Note: the PDK is modified. The flow below ran on ASAP7 with modified .lib files, in which the cells' delays, pin capacitances and power were randomly rescaled. The results are therefore not those of the original ASAP7. The other PDK files (.lef, .gds, wire RC) are unchanged.

<file path="src/rtl/conv_window_buffer.sv">
// Streaming K x K sliding-window generator: buffers K-1 image lines and emits one
// flattened window per kernel position fully inside the image, in raster order.
module conv_window_buffer #(
    parameter int unsigned D_WIDTH    = 8,
    parameter int unsigned KERNEL     = 3,
    parameter int unsigned IMG_WIDTH  = 28,
    parameter int unsigned IMG_HEIGHT = 28
) (
    input  logic                              clk,
    input  logic                              rst_n,
    input  logic                              in_valid,
    output logic                              in_ready,
    input  logic [D_WIDTH-1:0]                in_data,
    output logic                              out_valid,
    input  logic                              out_ready,
    output logic [D_WIDTH*KERNEL*KERNEL-1:0]  out_window,
    output logic                              out_last
);

    localparam int unsigned ColW = (IMG_WIDTH > 1) ? $clog2(IMG_WIDTH) : 1;
    localparam int unsigned RowW = (IMG_HEIGHT > 1) ? $clog2(IMG_HEIGHT) : 1;
    localparam int unsigned WinW = D_WIDTH * KERNEL * KERNEL;

    localparam logic [ColW-1:0] ColFirst = ColW'(KERNEL - 1);
    localparam logic [ColW-1:0] ColLast  = ColW'(IMG_WIDTH - 1);
    localparam logic [RowW-1:0] RowFirst = RowW'(KERNEL - 1);
    localparam logic [RowW-1:0] RowLast  = RowW'(IMG_HEIGHT - 1);

    logic [ColW-1:0] col_q, col_d;
    logic [RowW-1:0] row_q, row_d;
    logic            acc;
    logic            col_end;
    logic            row_end;
    logic            completing;

    logic [D_WIDTH-1:0] lb_q  [KERNEL-1][IMG_WIDTH];
    logic [D_WIDTH-1:0] win_q [KERNEL][KERNEL];
    logic [D_WIDTH-1:0] win_d [KERNEL][KERNEL];
    logic [WinW-1:0]    win_flat;

    logic            out_valid_q, out_valid_d;
    logic            out_last_q, out_last_d;
    logic [WinW-1:0] out_window_q, out_window_d;

    assign in_ready   = !out_valid_q || out_ready;
    assign acc        = in_valid && in_ready;
    assign col_end    = (col_q == ColLast);
    assign row_end    = (row_q == RowLast);
    // Edge positions whose window would still contain stale buffer data never complete.
    assign completing = (row_q >= RowFirst) && (col_q >= ColFirst);

    assign out_valid  = out_valid_q;
    assign out_last   = out_last_q;
    assign out_window = out_window_q;

    always_comb begin
        col_d = col_q;
        row_d = row_q;
        if (acc) begin
            if (col_end) begin
                col_d = '0;
                row_d = row_end ? '0 : row_q + 1'b1;
            end else begin
                col_d = col_q + 1'b1;
            end
        end
    end

    // Shift left; the new right column takes pre-update line buffer taps plus the live pixel.
    always_comb begin
        for (int r = 0; r < int'(KERNEL); r++) begin
            for (int c = 0; c < int'(KERNEL) - 1; c++) begin
                win_d[r][c] = win_q[r][c+1];
            end
        end
        for (int r = 0; r < int'(KERNEL) - 1; r++) begin
            win_d[r][KERNEL-1] = lb_q[r][col_q];
        end
        win_d[KERNEL-1][KERNEL-1] = in_data;
    end

    always_comb begin
        win_flat = '0;
        for (int r = 0; r < int'(KERNEL); r++) begin
            for (int c = 0; c < int'(KERNEL); c++) begin
                win_flat[D_WIDTH*(r*int'(KERNEL)+c) +: D_WIDTH] = win_d[r][c];
            end
        end
    end

    always_comb begin
        out_valid_d  = out_valid_q;
        out_last_d   = out_last_q;
        out_window_d = out_window_q;
        if (acc && completing) begin
            out_valid_d  = 1'b1;
            out_window_d = win_flat;
            out_last_d   = row_end && col_end;
        end else if (out_ready) begin
            out_valid_d = 1'b0;
        end
    end

    always_ff @(posedge clk or negedge rst_n) begin
        if (!rst_n) begin
            col_q        <= '0;
            row_q        <= '0;
            out_valid_q  <= 1'b0;
            out_last_q   <= 1'b0;
            out_window_q <= '0;
        end else begin
            col_q        <= col_d;
            row_q        <= row_d;
            out_valid_q  <= out_valid_d;
            out_last_q   <= out_last_d;
            out_window_q <= out_window_d;
        end
    end

    // Pixel storage is never read before being written within a frame, so it needs no reset.
    always_ff @(posedge clk) begin
        if (acc) begin
            for (int j = 0; j < int'(KERNEL) - 2; j++) begin
                lb_q[j][col_q] <= lb_q[j+1][col_q];
            end
            lb_q[KERNEL-2][col_q] <= in_data;
            win_q <= win_d;
        end
    end

endmodule

</file>
<file path="config.mk">
export PLATFORM = asap7
export DESIGN_NAME = conv_window_buffer
export DESIGN_NICKNAME = d
export VERILOG_FILES = /design/src/rtl/conv_window_buffer.sv
export SDC_FILE = /design/constraint.sdc
export NUM_CORES = 1
export LEC_CHECK = 0
export BUFFER_PORTS_ARGS = -buffer_cell BUFx2_ASAP7_75t_R
export CAP_MARGIN = 20
export CORE_ASPECT_RATIO = 1.25
export CORE_MARGIN = 2
export CORE_UTILIZATION = 58
export CORNER = TC
export CTS_BUF_LIST = BUFx2_ASAP7_75t_R BUFx4_ASAP7_75t_R BUFx8_ASAP7_75t_R
export CTS_CLUSTER_SIZE = 30
export DETAILED_ROUTE_END_ITERATION = 6
export PLACE_DENSITY = 0.8
export SLEW_MARGIN = 40
export SYNTH_ARGS = -nofsm -noshare
export SYNTH_HDL_FRONTEND = slang
export SYNTH_SLANG_ARGS = --single-unit
export TC_NLDM_LIB_FILES = /design/modified/asap7sc7p5t_AO_RVT_TT_nldm_211120.lib /design/modified/asap7sc7p5t_INVBUF_RVT_TT_nldm_220122.lib /design/modified/asap7sc7p5t_OA_RVT_TT_nldm_211120.lib /design/modified/asap7sc7p5t_SIMPLE_RVT_TT_nldm_211120.lib /design/modified/asap7sc7p5t_SEQ_RVT_TT_nldm_220123.lib
</file>
<file path="constraint.sdc">
# times in ps, capacitances in fF
create_clock -name clk -period 239 [get_ports clk]
set_clock_uncertainty 5 [all_clocks]
set_input_delay 23.9 -clock clk [delete_from_list [all_inputs] [get_ports clk]]
set_output_delay 23.9 -clock clk [all_outputs]
set_load 1 [all_outputs]
</file>
<file path="asap7_excerpts/config.mk">
# From asap7/config.mk (excerpt)
# The design's config.mk overrides what is set with ?=.
export DONT_USE_CELLS          = *x1p*_ASAP7* *xp*_ASAP7*
export DONT_USE_CELLS          += SDF* ICG*
export PLACE_DENSITY ?= 0.60
export MIN_ROUTING_LAYER       ?= M2
export MIN_CLK_ROUTING_LAYER   ?= M4
export MAX_ROUTING_LAYER       ?= M7
</file>
<file path="asap7_excerpts/tech.lef">
# From asap7/lef/asap7_tech_1x_201209.lef (excerpt)
LAYER M2
  TYPE ROUTING ;
  DIRECTION HORIZONTAL ;
  WIDTH 0.018 ;
  PITCH 0.045 0.036 ;
END M2
LAYER M3
  TYPE ROUTING ;
  DIRECTION VERTICAL ;
  PITCH 0.036 ;
  WIDTH 0.018 ;
END M3
LAYER M4
  TYPE ROUTING ;
  DIRECTION HORIZONTAL ;
  PITCH 0.048 ;
  WIDTH 0.024 ;
END M4
LAYER M5
  TYPE ROUTING ;
  DIRECTION VERTICAL ;
  PITCH 0.048 ;
  WIDTH 0.024 ;
END M5
LAYER M6
  TYPE ROUTING ;
  DIRECTION HORIZONTAL ;
  PITCH 0.064 ;
  WIDTH 0.032 ;
END M6
LAYER M7
  TYPE ROUTING ;
  DIRECTION VERTICAL ;
  PITCH 0.064 ;
  WIDTH 0.032 ;
  TYPE ROUTING ;
  DIRECTION VERTICAL ;
END M7
# From asap7/lef/asap7sc7p5t_28_R_1x_220121a.lef (excerpt)
SITE asap7sc7p5t
  CLASS CORE ;
  SIZE 0.054 BY 0.270 ;
END asap7sc7p5t
</file>
<file path="asap7_excerpts/setRC.tcl">
# From asap7/setRC.tcl (excerpt)
# kohm/um and fF/um, for estimates until the routed wires are extracted.
set_layer_rc -layer M2 -resistance 4.62311E-02 -capacitance 1.84542E-01
set_layer_rc -layer M3 -resistance 3.63251E-02 -capacitance 1.53955E-01
set_layer_rc -layer M4 -resistance 2.03083E-02 -capacitance 1.89434E-01
set_layer_rc -layer M5 -resistance 1.93005E-02 -capacitance 1.71593E-01
set_layer_rc -layer M6 -resistance 1.18619E-02 -capacitance 1.76146E-01
set_layer_rc -layer M7 -resistance 1.25311E-02 -capacitance 1.47030E-01
set_wire_rc -signal -resistance 3.23151E-02 -capacitance 1.73323E-01
set_wire_rc -clock -resistance 5.13971E-02 -capacitance 1.44549E-01
</file>
<file path="asap7_excerpts/modified/cells.lib">
/* Modified .lib (not the original ASAP7 values) */
/* Excerpt of the modified library that the flow read. Cells: for some kinds of gate, the type with
   the most instances after synthesis of the first run. Some cells of the worst setup path after
   layout of the first run are included. Some of that path's arcs have their delay table, with only
   the index points near the path's slews and loads. Of an arc's conditions, only those that set its
   delay on the path are kept. The other tables are samples, cut to their first index points. All
   files have the units and conditions of the first. Other cells, attributes and tables are omitted.
   */
/* /design/modified/asap7sc7p5t_AO_RVT_TT_nldm_211120.lib (modified) */
library (asap7sc7p5t_AO_RVT_TT_nldm_211120) {
  delay_model : table_lookup;
  capacitive_load_unit (1,ff);
  leakage_power_unit : "1pW";
  time_unit : "1ps";
  voltage_unit : "1V";
  nom_voltage : 0.7;
  lu_table_template (delay_template_7x7_x1) {
    variable_1 : input_net_transition;
    variable_2 : total_output_net_capacitance;
  }
  cell (AO21x1_ASAP7_75t_R) {
    area : 0.08748;
    leakage_power () {
      value : 75.2265;
    }
    pin (Y) {
      direction : output;
      function : "(A1 * A2) + (B)";
      max_capacitance : 46.08;
      timing () {
        related_pin : "A1";
        timing_sense : positive_unate;
        timing_type : combinational;
        cell_rise (delay_template_7x7_x1) {
          index_1 ("5, 10");
          index_2 ("0.72, 1.44, 2.88");
          values ( \
            "11.2751, 13.4881, 17.5094", \
            "12.0243, 14.2362, 18.2538" \
          );
        }
      }
    }
    pin (A1) {
      direction : input;
      capacitance : 0.578266;
      rise_capacitance : 0.578266;
      fall_capacitance : 0.569378;
    }
    pin (A2) {
      direction : input;
      capacitance : 0.592821;
      rise_capacitance : 0.592821;
      fall_capacitance : 0.592394;
    }
    pin (B) {
      direction : input;
      capacitance : 0.593566;
      rise_capacitance : 0.58709;
      fall_capacitance : 0.593566;
    }
  }
}
/* /design/modified/asap7sc7p5t_INVBUF_RVT_TT_nldm_220122.lib (modified) */
library (asap7sc7p5t_INVBUF_RVT_TT_nldm_211120) {
  lu_table_template (delay_template_7x7_x1) {
    variable_1 : input_net_transition;
    variable_2 : total_output_net_capacitance;
  }
  cell (BUFx12f_ASAP7_75t_R) {
    area : 0.26244;
    pin (Y) {
      direction : output;
      function : "A";
      max_capacitance : 368.64;
      timing () {
        related_pin : "A";
        timing_sense : positive_unate;
        timing_type : combinational;
        cell_rise (delay_template_7x7_x1) {
          index_1 ("20, 40");
          index_2 ("5.76, 11.52, 23.04, 46.08");
          values ( \
            "16.1552, 18.2141, 21.8178, 28.4885", \
            "20.0496, 22.1619, 25.8386, 32.5367" \
          );
        }
        cell_fall (delay_template_7x7_x1) {
          index_1 ("10, 20, 40");
          index_2 ("11.52, 23.04, 46.08");
          values ( \
            "16.3906, 19.5562, 25.146", \
            "19.1846, 22.3282, 27.9213", \
            "24.0199, 27.2505, 32.8991" \
          );
        }
      }
    }
    pin (A) {
      direction : input;
      capacitance : 2.9286;
      rise_capacitance : 2.9286;
      fall_capacitance : 2.92676;
    }
  }
  cell (BUFx2_ASAP7_75t_R) {
    area : 0.0729;
    leakage_power () {
      value : 72.3058;
    }
    pin (Y) {
      direction : output;
      function : "A";
      max_capacitance : 92.16;
    }
    pin (A) {
      direction : input;
      capacitance : 0.667849;
      rise_capacitance : 0.667849;
      fall_capacitance : 0.667787;
    }
  }
  cell (BUFx6f_ASAP7_75t_R) {
    area : 0.1458;
    pin (Y) {
      direction : output;
      function : "A";
      max_capacitance : 184.32;
      timing () {
        related_pin : "A";
        timing_sense : positive_unate;
        timing_type : combinational;
        cell_rise (delay_template_7x7_x1) {
          index_1 ("20, 40");
          index_2 ("11.52, 23.04");
          values ( \
            "21.0985, 27.4501", \
            "25.1826, 31.5659" \
          );
        }
      }
    }
    pin (A) {
      direction : input;
      capacitance : 1.50359;
      rise_capacitance : 1.50211;
      fall_capacitance : 1.50359;
    }
  }
  cell (INVx1_ASAP7_75t_R) {
    area : 0.04374;
    leakage_power () {
      value : 46.5545;
    }
    pin (Y) {
      direction : output;
      function : "!A";
      max_capacitance : 46.08;
      timing () {
        related_pin : "A";
        timing_sense : negative_unate;
        timing_type : combinational;
        cell_rise (delay_template_7x7_x1) {
          index_1 ("5, 10, 20");
          index_2 ("0.72, 1.44");
          values ( \
            "4.14429, 5.90475", \
            "5.21962, 6.96954", \
            "6.95592, 9.16116" \
          );
        }
      }
    }
    pin (A) {
      direction : input;
      capacitance : 0.632327;
      rise_capacitance : 0.632327;
      fall_capacitance : 0.63204;
    }
  }
}
/* /design/modified/asap7sc7p5t_OA_RVT_TT_nldm_211120.lib (modified) */
library (asap7sc7p5t_OA_RVT_TT_nldm_211120) {
  lu_table_template (delay_template_7x7_x1) {
    variable_1 : input_net_transition;
    variable_2 : total_output_net_capacitance;
  }
  power_lut_template (power_template_7x7_x1) {
    variable_1 : input_transition_time;
    variable_2 : total_output_net_capacitance;
  }
  cell (OA211x2_ASAP7_75t_R) {
    area : 0.11664;
    pin (Y) {
      direction : output;
      function : "(A1 * B * C) + (A2 * B * C)";
      max_capacitance : 92.16;
      timing () {
        related_pin : "B";
        timing_sense : positive_unate;
        timing_type : combinational;
        when : "(A1 * A2 * C)";
        cell_fall (delay_template_7x7_x1) {
          index_1 ("5, 10, 20");
          index_2 ("1.44, 2.88");
          values ( \
            "31.9319, 35.5802", \
            "33.5202, 37.1991", \
            "36.5236, 40.1847" \
          );
        }
      }
    }
    pin (A1) {
      direction : input;
      capacitance : 0.63452;
      rise_capacitance : 0.62806;
      fall_capacitance : 0.63452;
    }
    pin (A2) {
      direction : input;
      capacitance : 0.67198;
      rise_capacitance : 0.671646;
      fall_capacitance : 0.67198;
    }
    pin (B) {
      direction : input;
      capacitance : 0.511956;
      rise_capacitance : 0.511956;
      fall_capacitance : 0.503814;
    }
    pin (C) {
      direction : input;
      capacitance : 0.52579;
      rise_capacitance : 0.52579;
      fall_capacitance : 0.514613;
    }
  }
  cell (OA21x2_ASAP7_75t_R) {
    area : 0.10206;
    leakage_power () {
      value : 174.266;
    }
    pin (Y) {
      direction : output;
      function : "(A1 * B) + (A2 * B)";
      max_capacitance : 92.16;
      internal_power () {
        related_pin : "B";
        when : "(!A1 * A2)";
        rise_power (power_template_7x7_x1) {
          index_1 ("5, 10, 20");
          index_2 ("1.44, 2.88, 5.76");
          values ( \
            "0.228271, 0.239302, 0.250494", \
            "0.223404, 0.234103, 0.245581", \
            "0.217905, 0.222857, 0.235324" \
          );
        }
      }
    }
    pin (A1) {
      direction : input;
      capacitance : 0.721089;
      rise_capacitance : 0.711288;
      fall_capacitance : 0.721089;
    }
    pin (A2) {
      direction : input;
      capacitance : 0.760358;
      rise_capacitance : 0.759101;
      fall_capacitance : 0.760358;
    }
    pin (B) {
      direction : input;
      capacitance : 0.74445;
      rise_capacitance : 0.74445;
      fall_capacitance : 0.734644;
    }
  }
}
/* /design/modified/asap7sc7p5t_SIMPLE_RVT_TT_nldm_211120.lib (modified) */
library (asap7sc7p5t_SIMPLE_RVT_TT_nldm_211120) {
  lu_table_template (delay_template_7x7_x1) {
    variable_1 : input_net_transition;
    variable_2 : total_output_net_capacitance;
  }
  power_lut_template (power_template_7x7_x1) {
    variable_1 : input_transition_time;
    variable_2 : total_output_net_capacitance;
  }
  cell (AND2x2_ASAP7_75t_R) {
    area : 0.08748;
    leakage_power () {
      value : 151.284;
    }
    pin (Y) {
      direction : output;
      function : "(A * B)";
      max_capacitance : 92.16;
      timing () {
        related_pin : "A";
        timing_sense : positive_unate;
        timing_type : combinational;
        cell_rise (delay_template_7x7_x1) {
          index_1 ("5, 10");
          index_2 ("1.44, 2.88");
          values ( \
            "18.2481, 21.613", \
            "19.3856, 22.7404" \
          );
        }
      }
    }
    pin (A) {
      direction : input;
      capacitance : 0.468826;
      rise_capacitance : 0.468826;
      fall_capacitance : 0.456;
    }
    pin (B) {
      direction : input;
      capacitance : 0.510532;
      rise_capacitance : 0.510244;
      fall_capacitance : 0.510532;
    }
  }
  cell (NAND2x1_ASAP7_75t_R) {
    area : 0.08748;
    leakage_power () {
      value : 80.2872;
    }
    pin (Y) {
      direction : output;
      function : "(!A) + (!B)";
      max_capacitance : 46.08;
      timing () {
        related_pin : "B";
        timing_sense : negative_unate;
        timing_type : combinational;
        cell_fall (delay_template_7x7_x1) {
          index_1 ("10, 20, 40");
          index_2 ("0.72, 1.44, 2.88");
          values ( \
            "4.64193, 5.85646, 8.21626", \
            "5.82301, 7.47202, 10.115", \
            "7.35511, 9.63254, 13.2052" \
          );
        }
      }
      internal_power () {
        related_pin : "B";
        rise_power (power_template_7x7_x1) {
          index_1 ("5, 10, 20");
          index_2 ("0.72, 1.44");
          values ( \
            "0.248186, 0.258058", \
            "0.238422, 0.246157", \
            "0.228763, 0.234648" \
          );
        }
      }
    }
    pin (A) {
      direction : input;
      capacitance : 1.30704;
      rise_capacitance : 1.30704;
      fall_capacitance : 1.25924;
    }
    pin (B) {
      direction : input;
      capacitance : 1.30724;
      rise_capacitance : 1.30527;
      fall_capacitance : 1.30724;
    }
  }
  cell (NOR2x1_ASAP7_75t_R) {
    area : 0.08748;
    leakage_power () {
      value : 59.9058;
    }
    pin (Y) {
      direction : output;
      function : "(!A * !B)";
      max_capacitance : 46.08;
      timing () {
        related_pin : "A";
        timing_sense : negative_unate;
        timing_type : combinational;
        cell_rise (delay_template_7x7_x1) {
          index_1 ("5, 10, 20");
          index_2 ("0.72, 1.44");
          values ( \
            "5.41275, 7.04902", \
            "6.28966, 7.93885", \
            "7.68195, 9.51706" \
          );
        }
      }
    }
    pin (A) {
      direction : input;
      capacitance : 1.28174;
      rise_capacitance : 1.23359;
      fall_capacitance : 1.28174;
    }
    pin (B) {
      direction : input;
      capacitance : 1.30199;
      rise_capacitance : 1.30199;
      fall_capacitance : 1.29883;
    }
  }
  cell (OR3x1_ASAP7_75t_R) {
    area : 0.08748;
    leakage_power () {
      value : 82.9807;
    }
    pin (Y) {
      direction : output;
      function : "(A) + (B) + (C)";
      max_capacitance : 46.08;
    }
    pin (A) {
      direction : input;
      capacitance : 0.845858;
      rise_capacitance : 0.845858;
      fall_capacitance : 0.842859;
    }
    pin (B) {
      direction : input;
      capacitance : 0.790879;
      rise_capacitance : 0.774692;
      fall_capacitance : 0.790879;
    }
    pin (C) {
      direction : input;
      capacitance : 0.791288;
      rise_capacitance : 0.773591;
      fall_capacitance : 0.791288;
    }
  }
  cell (OR4x2_ASAP7_75t_R) {
    area : 0.11664;
    pin (Y) {
      direction : output;
      function : "(A) + (B) + (C) + (D)";
      max_capacitance : 92.16;
      timing () {
        related_pin : "D";
        timing_sense : positive_unate;
        timing_type : combinational;
        cell_fall (delay_template_7x7_x1) {
          index_1 ("10, 20, 40");
          index_2 ("5.76, 11.52");
          values ( \
            "34.5806, 41.6515", \
            "35.6785, 42.75", \
            "37.655, 44.7476" \
          );
        }
      }
    }
    pin (A) {
      direction : input;
      capacitance : 0.84978;
      rise_capacitance : 0.84978;
      fall_capacitance : 0.848329;
    }
    pin (B) {
      direction : input;
      capacitance : 0.788755;
      rise_capacitance : 0.771997;
      fall_capacitance : 0.788755;
    }
    pin (C) {
      direction : input;
      capacitance : 0.784103;
      rise_capacitance : 0.767831;
      fall_capacitance : 0.784103;
    }
    pin (D) {
      direction : input;
      capacitance : 0.809005;
      rise_capacitance : 0.791412;
      fall_capacitance : 0.809005;
    }
  }
  cell (TIEHIx1_ASAP7_75t_R) {
    area : 0.04374;
    leakage_power () {
      value : 0.438416;
    }
    pin (H) {
      direction : output;
      function : "1";
    }
  }
  cell (XNOR2x2_ASAP7_75t_R) {
    area : 0.16038;
    leakage_power () {
      value : 182.133;
    }
    pin (Y) {
      direction : output;
      function : "(A * B) + (!A * !B)";
      max_capacitance : 92.16;
      timing () {
        related_pin : "A";
        timing_sense : positive_unate;
        timing_type : combinational;
        when : "B";
        cell_rise (delay_template_7x7_x1) {
          index_1 ("5, 10, 20");
          index_2 ("1.44, 2.88, 5.76");
          values ( \
            "18.769, 21.9366, 27.3763", \
            "19.7586, 22.9258, 28.3665", \
            "21.6855, 24.8422, 30.2627" \
          );
        }
      }
    }
    pin (A) {
      direction : input;
      capacitance : 0.943475;
      rise_capacitance : 0.939341;
      fall_capacitance : 0.943475;
    }
    pin (B) {
      direction : input;
      capacitance : 0.912138;
      rise_capacitance : 0.912138;
      fall_capacitance : 0.810697;
    }
  }
}
/* /design/modified/asap7sc7p5t_SEQ_RVT_TT_nldm_220123.lib (modified) */
library (asap7sc7p5t_SEQ_RVT_TT_nldm_220123) {
  lu_table_template (delay_template_7x7) {
    variable_1 : input_net_transition;
    variable_2 : total_output_net_capacitance;
  }
  power_lut_template (passive_power_template_7x1) {
    variable_1 : input_transition_time;
  }
  cell (DFFASRHQNx1_ASAP7_75t_R) {
    area : 0.37908;
    pin (QN) {
      direction : output;
      function : "IQN";
      max_capacitance : 46.08;
      timing () {
        related_pin : "CLK";
        timing_sense : non_unate;
        timing_type : rising_edge;
        cell_rise (delay_template_7x7) {
          index_1 ("10, 20");
          index_2 ("2.88, 5.76");
          values ( \
            "42.7075, 51.7366", \
            "44.8601, 53.8861" \
          );
        }
      }
    }
    pin (CLK) {
      direction : input;
      capacitance : 0.675833;
      rise_capacitance : 0.675833;
      fall_capacitance : 0.6732;
    }
    pin (D) {
      direction : input;
      capacitance : 0.820051;
      rise_capacitance : 0.820051;
      fall_capacitance : 0.815782;
    }
    pin (RESETN) {
      direction : input;
      capacitance : 1.08009;
      rise_capacitance : 1.08009;
      fall_capacitance : 1.07649;
    }
    pin (SETN) {
      direction : input;
      capacitance : 1.576;
      rise_capacitance : 1.57277;
      fall_capacitance : 1.576;
    }
    ff (IQN,IQNN) {
      clear : "!SETN";
      clocked_on : "CLK";
      next_state : "!D";
      preset : "!RESETN";
    }
  }
  cell (DFFHQNx1_ASAP7_75t_R) {
    area : 0.2916;
    leakage_power () {
      value : 197.574;
    }
    pin (QN) {
      direction : output;
      function : "IQN";
      max_capacitance : 46.08;
    }
    pin (CLK) {
      direction : input;
      capacitance : 0.693115;
      rise_capacitance : 0.692722;
      fall_capacitance : 0.693115;
      internal_power () {
        when : "(!D * !QN)";
        fall_power (passive_power_template_7x1) {
          index_1 ("5, 10, 20");
          values ( \
            "0.688604, 0.684486, 0.677407" \
          );
        }
      }
    }
    pin (D) {
      direction : input;
      capacitance : 0.81588;
      rise_capacitance : 0.81588;
      fall_capacitance : 0.811331;
    }
    ff (IQN,IQNN) {
      clocked_on : "CLK";
      next_state : "!D";
    }
  }
}
</file>
The following results are with the modified .lib, not the original.
Cells and area after synthesis of the first run, for the excerpt's cell types
{"lib_cell": "DFFHQNx1", "count": 496, "area_um2": 144.634}
{"lib_cell": "NAND2x1", "count": 482, "area_um2": 42.165}
{"lib_cell": "OA21x2", "count": 321, "area_um2": 32.761}
{"lib_cell": "AO21x1", "count": 275, "area_um2": 24.057}
{"lib_cell": "INVx1", "count": 242, "area_um2": 10.585}
{"lib_cell": "BUFx2", "count": 202, "area_um2": 14.726}
{"lib_cell": "NOR2x1", "count": 174, "area_um2": 15.222}
{"lib_cell": "OA211x2", "count": 144, "area_um2": 16.796}
{"lib_cell": "AND2x2", "count": 122, "area_um2": 10.673}
{"lib_cell": "DFFASRHQNx1", "count": 84, "area_um2": 31.843}
{"lib_cell": "OR3x1", "count": 67, "area_um2": 5.861}
{"lib_cell": "BUFx6f", "count": 20, "area_um2": 2.916}
{"lib_cell": "OR4x2", "count": 5, "area_um2": 0.583}
{"lib_cell": "XNOR2x2", "count": 3, "area_um2": 0.481}
{"lib_cell": "TIEHIx1", "count": 1, "area_um2": 0.044}
{"lib_cell": "types not in the excerpt (22)", "count": 262, "area_um2": 31.741}
{"lib_cell": "total", "count": 2900, "area_um2": 385.087}

Cell delays on the worst setup path of the routed design of the first run
Loads are pin plus wire capacitance. Wire resistance can move a delay away from a plain table lookup.
{"block": "layout_path_start", "path_kind": "register to register", "launch_clock_arrival_ps": 74.6}
{"lib_cell": "DFFASRHQNx1", "pins": "CLK -> QN", "edge_in_out": "rise -> rise", "wire_delay_in_ps": 0.0, "in_slew_ps": 15.5, "fanout": 2, "load_fF": 3.17, "cell_delay_ps": 44.7}
{"lib_cell": "BUFx6f", "pins": "A -> Y", "edge_in_out": "rise -> rise", "wire_delay_in_ps": 0.3, "in_slew_ps": 27.2, "fanout": 8, "load_fF": 18.85, "cell_delay_ps": 25.1}
{"lib_cell": "BUFx12f", "pins": "A -> Y", "edge_in_out": "rise -> rise", "wire_delay_in_ps": 1.2, "in_slew_ps": 28.4, "fanout": 21, "load_fF": 27.11, "cell_delay_ps": 20.5}
{"lib_cell": "BUFx12f", "pins": "A -> Y", "edge_in_out": "rise -> rise", "wire_delay_in_ps": 10.6, "in_slew_ps": 39.4, "fanout": 14, "load_fF": 14.95, "cell_delay_ps": 22.3}
{"lib_cell": "NAND2x1", "pins": "B -> Y", "edge_in_out": "rise -> fall", "wire_delay_in_ps": 3.1, "in_slew_ps": 17.5, "fanout": 1, "load_fF": 0.65, "cell_delay_ps": 5.4}
{"lib_cell": "OA211x2", "pins": "B -> Y", "edge_in_out": "fall -> fall", "wire_delay_in_ps": 0.1, "in_slew_ps": 5.8, "fanout": 1, "load_fF": 0.79, "cell_delay_ps": 30.5}
{"lib_cell": "OA21x2", "pins": "A1 -> Y", "edge_in_out": "fall -> fall", "wire_delay_in_ps": 0.0, "in_slew_ps": 11.9, "fanout": 1, "load_fF": 1.66, "cell_delay_ps": 23.7}
{"lib_cell": "OR4x2", "pins": "D -> Y", "edge_in_out": "fall -> fall", "wire_delay_in_ps": 0.3, "in_slew_ps": 11.2, "fanout": 2, "load_fF": 6.61, "cell_delay_ps": 34.4}
{"lib_cell": "BUFx12f", "pins": "A -> Y", "edge_in_out": "fall -> fall", "wire_delay_in_ps": 2.9, "in_slew_ps": 24.7, "fanout": 15, "load_fF": 15.08, "cell_delay_ps": 19.6}
{"lib_cell": "OA21x2", "pins": "A1 -> Y", "edge_in_out": "fall -> fall", "wire_delay_in_ps": 4.2, "in_slew_ps": 18.4, "fanout": 1, "load_fF": 0.89, "cell_delay_ps": 23.6}
{"block": "layout_path_end", "t_arrival_ps": 347.1, "required_ps": 302.2, "setup_slack_ps": -45.0}

The following results are with the modified .lib, not the original.
==> results of run 1 <==
[cell usage in the layout, fill, tap and decap left out, types with 17 or more instances in the layout]
cell type                count
BUFx4_ASAP7_75t_R           20
BUFx2_ASAP7_75t_R          105
TIEHIx1_ASAP7_75t_R         84
OR3x1_ASAP7_75t_R           66
BUFx6f_ASAP7_75t_R         112
BUFx8_ASAP7_75t_R           68
AND3x1_ASAP7_75t_R          33
OA21x2_ASAP7_75t_R         321
DFFHQNx1_ASAP7_75t_R       496
AOI21x1_ASAP7_75t_R         31
INVx1_ASAP7_75t_R          247
NOR2x1_ASAP7_75t_R         172
OR2x2_ASAP7_75t_R           23
AO221x1_ASAP7_75t_R         19
OAI22x1_ASAP7_75t_R         21
AO33x2_ASAP7_75t_R          17
DFFASRHQNx1_ASAP7_75t_R     84
BUFx12f_ASAP7_75t_R         21
OA211x2_ASAP7_75t_R        144
NAND2x1_ASAP7_75t_R        479
AND2x2_ASAP7_75t_R         117
BUFx3_ASAP7_75t_R          107
AO21x1_ASAP7_75t_R         275
[path summary, 6_finish.rpt]
| check | slack, ps | startpoint | depth (start not counted) | endpoint |
|---|---|---|---|---|
| worst max-delay path | -45 | col_q[1] | 9 | out_window[45] |
| min in group asynchronous | 17 | rst_n | 6 | out_window[46] |
| worst min-delay path | 4 | in_data[7] | 2 | lb_q[0][247] |
| worst max register to register | -45 | col_q[1] | 9 | out_window[45] |
| worst min register to register | 31 | win_d[23] | 1 | win_d[23] |
| max in group asynchronous | 160 | rst_n | 6 | out_window[8] |
[per-layer routing]
layer  global-route usage [%]  wire length (microns)
M3                      24.98                   4473
M7                          0                      2
M4                      2.124                    957
M6                          0                      4
M5                      2.754                    260
M2                      25.09                   2898
[worst reg2reg max path: stages (launching register included)]
cell and delay (ps):
DFFASRHQNx1_ASAP7_75t_R 45, BUFx6f_ASAP7_75t_R 25, BUFx12f_ASAP7_75t_R 22, BUFx12f_ASAP7_75t_R 33, NAND2x1_ASAP7_75t_R 8, OA211x2_ASAP7_75t_R 31
OA21x2_ASAP7_75t_R 24, OR4x2_ASAP7_75t_R 35, BUFx12f_ASAP7_75t_R 23, OA21x2_ASAP7_75t_R 28
[power by group through the flow]
stage | clock network (uW) | registers (uW) | logic, uW
2_1_floorplan | 0 | 7500 | 7480
4_1_cts | 2390 | 7520 | 9090
3_3_place_gp | 0 | 7610 | 8630
3_5_place_dp | 0 | 7620 | 8710
5_1_grt | 2480 | 7580 | 9520
6_report | 2380 | 7520 | 9230
[cells by family after synthesis]
kind of cell | count (synthesis) | synth area share [%]
XOR/XNOR | 5 | 0.2082
buffers and inverters | 500 | 8.186
flip-flops | 580 | 45.83
AND/OR/NAND/NOR | 946 | 21.67
AO/OA/AOI/OAI | 868 | 24.10
other | 1 | 0.01136
[registers in the layout (all words and copies together), names as in the netlist]
register	count
lb_q	448
out_last	1
out_window	72
row_q	5
col_q	5
out_valid	1
win_d	48
[layout make-up]
type / count / area share [%]
flip-flops and latches: 580 / 40.94
tie cells: 84 / 0.8523
clock buffers: 88 / 3.233
well taps: 212 / 1.434
repair buffers: 355 / 9.352
clock inverters: 24 / 0.3585
inverters: 243 / 2.483
multi-input cells: 1821 / 41.35
[metrics by stage]
step	hold slack [ps]	setup TNS (ps)	setup slack, ps	area [sq um]	total power [uW]
floorplan	5.356	-3853	-23.74	391.2	14990
global placement	30.67	-7411	-36.93	407.1	16230
detailed placement	30.93	-7557	-39.41	407.1	16330
CTS	0.4642	-7801	-36.67	429.6	19000
global route	2.889	-10443	-42.75	431.1	19580
finish	3.632	-10035	-44.98	431.1	19130
[repair_timing]
| action | in CTS | in global routing |
|---|---|---|
| setup buffers | 11 | 7 |
| pin swaps | 5 | 15 |
| endpoints found under the setup margin | 446 | 497 |
| resized for setup | 75 | 19 |
| cloned | 11 | 0 |
| hold buffers | 17 | 0 |
| endpoints found under the hold margin | 57 | 0 |
==> flow_summary_export.csv, run 1 <==
group,metric,value,unit
run_status,run_status,"complete, but fails checks",
run_status,violations,"setup timing",
global_route,grt_use_total,11.38,%
worst_setup_path,crit_path_slowest_cell,"DFFASRHQNx1_ASAP7_75t_R",
flow_run,maxCapViolations,0,
timing,timing.max_slew.rel_slack,60.92,%
floorplanning,pin_count,87,
timing,grt_setup_unrepaired,"true",
yosys,netlist_top_cells_count,"DFFHQNx1_ASAP7_75t_R (496), NAND2x1_ASAP7_75t_R (482), OA21x2_ASAP7_75t_R (321), AO21x1_ASAP7_75t_R (275), INVx1_ASAP7_75t_R (242)",
yosys,netlist.top_cell.by_area,"DFFHQNx1_ASAP7_75t_R",
global_route,global_route.overflow_total,0,
floorplanning,die_height,32.81,microns
timing,worstMarginPinSlew,125.0,ps
worst_setup_path,critical_path.max_stage_delay,45,ps
timing,timing.final.crit_period,284.0,ps
global_route,grt_max_degree,48,
cells_and_area,area.sequential,176.5,sq um
place,total_instance_count_after_detailed_placement,3249,
yosys,synth.cell_area,385.1,sq um
worst_setup_path,critPathKind,"reg -> reg",
worst_setup_path,worst-path-max-fanout,21,
worst_setup_path,worst_ep_arrival_time,347,ps
worst_setup_path,start_kind,"register",
cells_and_area,utilization,65.63,%
cells_and_area,final_layout_size_suffix_gt1_share,35.71,%
clock_tree,cts_max_path_buffers,3,
yosys,yosys-top-cells-area,"DFFHQNx1_ASAP7_75t_R (38%), NAND2x1_ASAP7_75t_R (11%), OA21x2_ASAP7_75t_R (8.5%)",
place,hpwl,6052,microns
yosys,seq_area_frac_synth,45.83,%
clock_tree,cts.htree.levels,3,
timing,timing.final.hold_violations,0,
global_route,first_global_vias,24380,
clock_tree,cts_root_buffer,"BUFx8_ASAP7_75t_R",
pwr,power.combinational.fraction,48.3,%
cells_and_area,antenna-diode-count,0,
global_route,wire_length_of_the_first_global_routing_pass,13110,microns
cells_and_area,nets,3164,
timing,min_period_over_period,118.8,%
place,replace_congestion,0.5982,
clock_tree,cts_tree,"built",
cells_and_area,finalNonFillerCells,3407,
routing,drt-initial-drc-count,677,
worst_setup_path,crit_chain,"BUFx6f > BUFx12f > BUFx12f > NAND2x1 > OA211x2 > OA21x2 > OR4x2 > BUFx12f > OA21x2",
yosys,post_synth_top_area_share,37.56,%
cells_and_area,fillers,3019,
pwr,p_sw_share,35.19,%
pwr,internal-power,12400,uW
worst_setup_path,critical_path.n_buffers_inverters,4,
timing,setup_viol_count_final,437,
pwr,p_sw,6731,uW
timing,setup_ws,-44.98,ps
routing,route.final.wire_length,8596,microns
worst_setup_path,worst_ep_required_time,302,ps
hold_path,hp-class,"in -> reg",
pwr,clock_power_share,12.5,%
pwr,leakage_power,0.3001,uW
clock_tree,worst_skew_pair_latency,77,ps
yosys,synth_most_common_cell,"DFFHQNx1_ASAP7_75t_R",
floorplanning,fp.dieArea,887.3,sq um
clock_tree,cts.sink_count,580,
timing,achievable_clock_frequency,3521,MHz
clock_tree,cts_buffers,67,
routing,detailroute.via_count,26650,
yosys,number_of_synthesized_register_bits,580,
pwr,seqPwrFrac,39.3,%
floorplanning,initial_core_util,58.63,%
routing,detail_route.drc_violations,0,
timing,finalMaxSlewViolations,0,
worst_setup_path,critical_path.most_common_cell,"BUFx12f_ASAP7_75t_R",
pwr,irDropWorstVdd,13780,uV
routing,detailedRoute.firstPassIterationCount,4,
yosys,post_synth_inst_count,2900,
worst_setup_path,worst_setup_path_end_kind,"register",
yosys,dominantRegCellSynth,"DFFHQNx1_ASAP7_75t_R",
clock_tree,cts.reportedPaths.clkPinSlew,15,ps
floorplanning,placement_rows,106,
place,port-buffer-count,86,
floorplanning,die-width,27.05,microns
floorplanning,coreArea,656.8,sq um
cells_and_area,area_growth_syn_to_layout,11.94,%
yosys,synth.yosys.warnings,1,
worst_setup_path,critical-path-top-delay-family,"buffers and inverters",
yosys,ys_types,37,
cells_and_area,multi_input_area,178.2,sq um
routing,ant_nets,0,
routing,wl_per_cell,2.523,microns
pwr,power-per-cell-area,44380,nW/um^2
yosys,synthesis.area_per_instance,0.1328,sq um
yosys,postSynth.asyncResetShare,14.48,%
routing,vias_per_cell,7.823,
(Power assumes the default switching activity.)
==> run 2, diff against run 1 <==
- PLACE_DENSITY: 0.8 -> unset
- PLACE_DENSITY_LB_ADDON: unset -> 0.15
The following results are with the modified .lib, not the original.
==> flow_summary_export.csv, run 2 (synthesis gave the netlist of run 1 again) <==
group,metric,value,unit
routing,detailroute.via_count,26630,
routing,ant_nets,0,
worst_setup_path,rr_endpoint,"out_window[45]",
pwr,seqPwrFrac,39.2,%
routing,wl_per_cell,2.608,microns
worst_setup_path,ff2ff_path_depth,9,
clock_tree,cts_buffers,68,
pwr,power-per-cell-area,44380,nW/um^2
clock_tree,cts_max_path_buffers,3,
clock_tree,cts.htree.levels,3,
timing,timing.final.crit_period,291.6,ps
global_route,grt_max_degree,57,
timing,finalMaxSlewViolations,0,
floorplanning,initial_core_util,58.63,%
pwr,internal-power,12390,uW
pwr,clock_power_share,13.0,%
worst_setup_path,worst_ep_arrival_time,355,ps
cells_and_area,area.sequential,176.5,sq um
worst_setup_path,worst_setup_path_end_kind,"register",
cells_and_area,fillers,3332,
timing,setup_ws,-52.63,ps
worst_setup_path,critical_path.n_buffers_inverters,3,
floorplanning,placement_rows,106,
global_route,grt_use_total,11.67,%
worst_setup_path,critical-path-top-delay-family,"compound AO/OA/AOI/OAI gates",
flow_run,maxCapViolations,0,
timing,setup_viol_count_final,457,
global_route,wire_length_of_the_first_global_routing_pass,13280,microns
place,replace_congestion,0.5964,
routing,detailroute.wirelength.m3,4541,microns
routing,detail_route.drc_violations,0,
pwr,leakage_power,0.3004,uW
cells_and_area,final_layout_size_suffix_gt1_share,35.71,%
timing,achievable_clock_frequency,3429,MHz
floorplanning,coreArea,656.8,sq um
worst_setup_path,rr_startpoint,"col_q[1]",
place,hpwl,6132,microns
floorplanning,die-width,27.05,microns
cells_and_area,largest_reg_flops,448,
clock_tree,cts.sink_count,580,
cells_and_area,area_growth_syn_to_layout,12.10,%
timing,timing.final.hold_violations,0,
routing,detailedRoute.firstPassIterationCount,4,
routing,detailroute.wirelength.m4,913,microns
global_route,global_route.overflow_total,0,
worst_setup_path,crit_path_slowest_cell,"DFFASRHQNx1_ASAP7_75t_R",
worst_setup_path,start_kind,"register",
clock_tree,cts_root_buffer,"BUFx8_ASAP7_75t_R",
floorplanning,pin_count,87,
cells_and_area,multi_input_area,178.6,sq um
worst_setup_path,critPathKind,"reg -> reg",
routing,vias_per_cell,7.792,
cells_and_area,finalNonFillerCells,3418,
pwr,power.combinational.fraction,47.7,%
place,port-buffer-count,86,
clock_tree,cts_tree,"built",
worst_setup_path,critical_path.max_stage_delay,45,ps
worst_setup_path,worst_ep_required_time,302,ps
timing,hold_slack,6.783,ps
pwr,p_sw,6771,uW
run_status,violations,"setup timing",
worst_setup_path,crit_chain,"BUFx6f > BUFx12f > NAND2x1 > OA211x2 > OR3x1 > OA211x2 > OR4x2 > BUFx12f > OA21x2",
global_route,first_global_vias,23980,
cells_and_area,nets,3162,
worst_setup_path,r2r_slack,-53,ps
run_status,run_status,"complete, but fails checks",
place,total_instance_count_after_detailed_placement,3251,
routing,m2Wirelength,3213,microns
timing,timing.max_slew.rel_slack,60.91,%
floorplanning,die_height,32.81,microns
cells_and_area,layout.cells.most_common_list,"DFFHQNx1_ASAP7_75t_R (496), NAND2x1_ASAP7_75t_R (479), OA21x2_ASAP7_75t_R (321), AO21x1_ASAP7_75t_R (275), INVx1_ASAP7_75t_R (251)",
routing,route.final.wire_length,8914,microns
cells_and_area,antenna-diode-count,0,
timing,grt_setup_unrepaired,"true",
cells_and_area,largest_register,"lb_q",
cells_and_area,layout.cells.most_common,"DFFHQNx1_ASAP7_75t_R",
timing,worstMarginPinSlew,125.1,ps
pwr,irDropWorstVdd,15970,uV
place,detailedPlace.worstSlack,-44.74,ps
worst_setup_path,worst-path-max-fanout,25,
cells_and_area,utilization,65.72,%
floorplanning,fp.dieArea,887.3,sq um
pwr,p_sw_share,35.34,%
routing,drt-initial-drc-count,509,
clock_tree,cts.reportedPaths.clkPinSlew,16,ps
hold_path,hp-class,"in -> async",
clock_tree,worst_skew_pair_latency,78,ps
timing,totalNegativeSetupSlack,-11931,ps
timing,min_period_over_period,122.0,%
==> run 2: worst max path at each step <==
stage,start,slack (ps),end,cells after the start
global placement,col_q[1],-43,out_window[22],7
floorplan,col_q[1],-24,out_window[47],9
global route,col_q[1],-54,out_window[45],9
CTS,col_q[1],-41,out_window[41],9
detailed placement,col_q[1],-45,out_window[18],7
finish,col_q[1],-53,out_window[45],9
==> run 2: repair_timing <==
action | CTS | global route
gates cloned | 5 | 8
gates resized for setup | 43 | 41
hold buffers | 15 | 0
pin swaps | 3 | 18
setup buffers | 4 | 9
setup endpoints to repair | 433 | 470
hold endpoints to repair | 97 | 0
==> run 2: worst register-to-register path: cells and delay by family (launching register included) <==
family                 cells  stage delay [ps]
AOI/OAI and AO/OA          3               99
buffers and inverters      3               68
and+or+nand+nor            3               66
DFF                        1               45
==> run 2: cell type report <==
class | count | share of cell area [%]
repair buffers | 351 | 9.069
inverters | 243 | 2.479
tie cells | 84 | 0.8512
well taps | 212 | 1.432
flip-flops and latches | 580 | 40.88
clock inverters | 31 | 0.4864
clock buffers | 95 | 3.428
multi-input cells | 1822 | 41.37
==> run 2: power groups by stage <==
stage	Sequential (uW)	Combinational (uW)	Clock [uW]
after detailed placement	7630	8700	0
after global placement	7620	8630	0
final	7520	9140	2500
after floorplan	7500	7480	0
after global routing	7590	9440	2600
after CTS	7520	8910	2500
==> run 2: per-stage QoR <==
stage	instance area, sq um	total power, uW
after floorplan	391.2	14990
after global routing	431.7	19630
after CTS	427.8	18940
after global placement	407.0	16240
after detailed placement	407.0	16330
final	431.7	19160
==> run 2: routing by layer <==
metal | share of wire [%] | GRT usage, % | vias to the layer above
M1 | - | - | 10020
M2 | 36 | 26.46 | 14810
M3 | 51 | 25.09 | 1625
M4 | 10 | 2.237 | 183
M5 | 2.7 | 2.656 | 0
M6 | 0 | 0 | 0
M7 | 0 | 0 | -
==> run 3, diff against run 2 <==
- CORE_UTILIZATION: 58 -> 60
- clock period: 239 -> 340 ps (I/O delays scaled with it)
The following results are with the modified .lib, not the original.
==> flow_summary_export.csv, run 3 (synthesis gave the netlist of run 1 again) <==
group,metric,value,unit
global_route,grt_max_degree,95,
run_status,run_status,"complete, but fails checks",
clock_tree,cts_root_buffer,"BUFx8_ASAP7_75t_R",
cells_and_area,fillers,3240,
floorplanning,die-width,26.66,microns
floorplanning,pin_count,87,
floorplanning,die_height,32.32,microns
timing,achievable_clock_frequency,2793,MHz
place,replace_congestion,0.5921,
hold_path,hp-class,"in -> reg",
clock_tree,cts_buffers,68,
place,hpwl,5511,microns
worst_setup_path,worst_ep_required_time,402,ps
flow_run,maxCapViolations,0,
clock_tree,cts.htree.levels,3,
place,detailedPlace.worstSlack,32.13,ps
run_status,violations,"setup timing",
floorplanning,coreArea,633.8,sq um
pwr,leakage_power,0.2761,uW
pwr,totalPowerFinal,12780,uW
cells_and_area,antenna-diode-count,0,
timing,setup_ws,-18.02,ps
routing,route.final.wire_length,8436,microns
worst_setup_path,crit_path_slowest_cell,"BUFx3_ASAP7_75t_R",
routing,ant_nets,0,
timing,timing.max_slew.rel_slack,50.89,%
routing,drt-initial-drc-count,722,
clock_tree,worst_skew_pair_latency,75,ps
place,total_instance_count_after_detailed_placement,3102,
routing,detailedRoute.firstPassIterationCount,4,
cells_and_area,area_growth_syn_to_layout,5.732,%
clock_tree,cts_tree,"built",
worst_setup_path,worst-path-max-fanout,66,
cells_and_area,layout.cells.most_common_list,"DFFHQNx1_ASAP7_75t_R (496), NAND2x1_ASAP7_75t_R (482), OA21x2_ASAP7_75t_R (321), AO21x1_ASAP7_75t_R (275), INVx1_ASAP7_75t_R (250)",
timing,timing.final.crit_period,358.0,ps
routing,vias_per_cell,7.920,
worst_setup_path,worst_ep_arrival_time,420,ps
timing,finalMaxSlewViolations,0,
routing,detail_route.drc_violations,0,
timing,worstMarginPinSlew,157.1,ps
clock_tree,cts.reportedPaths.clkPinSlew,15,ps
worst_setup_path,worst_setup_path_end_kind,"register",
cells_and_area,utilization,64.24,%
cells_and_area,nets,2985,
worst_setup_path,critical-path-top-delay-family,"compound AO/OA/AOI/OAI gates",
pwr,irDropWorstVdd,10120,uV
timing,timing.final.hold_violations,0,
cells_and_area,largest_register,"lb_q",
worst_setup_path,critical_path.max_stage_delay,51,ps
timing,min_period_over_period,105.3,%
global_route,wire_length_of_the_first_global_routing_pass,12750,microns
floorplanning,initial_core_util,60.76,%
cells_and_area,final_layout_size_suffix_gt1_share,31.39,%
global_route,grt_use_total,11.50,%
clock_tree,cts.sink_count,580,
cells_and_area,finalNonFillerCells,3231,
global_route,global_route.overflow_total,0,
worst_setup_path,crit_chain,"BUFx10 > BUFx3 > AND4x1 > AO221x1 > OA211x2 > OR4x2 > OA21x2",
timing,setup_viol_count_final,143,
clock_tree,cts.repair_timing.setup_buffer_count,0,
cells_and_area,layout.cells.most_common,"DFFHQNx1_ASAP7_75t_R",
routing,wl_per_cell,2.611,microns
floorplanning,fp.dieArea,861.7,sq um
cells_and_area,largest_reg_flops,448,
worst_setup_path,start_kind,"register",
routing,detailroute.via_count,25590,
floorplanning,placement_rows,104,
global_route,first_global_vias,23020,
worst_setup_path,critPathKind,"reg -> reg",
place,port-buffer-count,86,
clock_tree,cts_max_path_buffers,3,
pwr,power-per-cell-area,31400,nW/um^2
worst_setup_path,critical_path.n_buffers_inverters,2,
## run 3: routing by layer
layer	routed length, microns	GRT usage, %	vias to the layer above
M1	-	-	9659
M2	3109	26.96	14160
M3	4225	24.39	1600
M4	893	2.013	173
M5	207	2.390	0
M6	0	0	0
M7	0	0	-
## run 3: repair_timing
item                                    4_1_cts  5_1_grt
hold buffers                                  6        0
gates resized for setup                       0        5
hold endpoints to repair                     40        0
endpoints found under the setup margin        0       71
## run 3: path summary, 6_finish.rpt
check / from / to / slack (ps) / depth (start not counted)
worst max-delay path: col_q[0] / out_window[40] / -18 / 7
max in group asynchronous: rst_n / out_window[69] / 218 / 4
min in group asynchronous: rst_n / out_window[40] / 11 / 3
worst min register to register: win_d[42] / win_d[42] / 31 / 1
worst min-delay path: in_data[6] / lb_q[0][278] / 10 / 2
worst max register to register: col_q[0] / out_window[40] / -18 / 7
## run 3: cell type report
type | count | area [sq um] | share of cell area [%]
clock inverter | 24 | 1.341 | 0.3294
inverter | 243 | 10.64 | 2.614
clock buffer | 96 | 15.12 | 3.713
multi-input combinational | 1820 | 177.4 | 43.57
timing repair buffer | 176 | 16.46 | 4.043
sequential | 580 | 176.5 | 43.34
tap | 208 | 6.065 | 1.490
tie | 84 | 3.674 | 0.9024
## run 3: report_power, final
| group | internal (uW) | switching (uW) | leakage (uW) |
|---|---|---|---|
| Clock | 819 | 923 | 0.0117 |
| Sequential | 4480 | 804 | 0.110 |
| Combinational | 2940 | 2820 | 0.155 |
| Total | 8240 | 4550 | 0.276 |
## run 3: metrics by stage
step           instance area, sq um  hold slack (ps)  TNS, ps
2_1_floorplan                 388.7            15.46        0
5_1_grt                       407.2            8.537   -980.6
3_5_place_dp                  389.1            30.92        0
6_report                      407.2            9.653    -1324
3_3_place_gp                  389.1            30.63        0
4_1_cts                       406.0            6.988        0
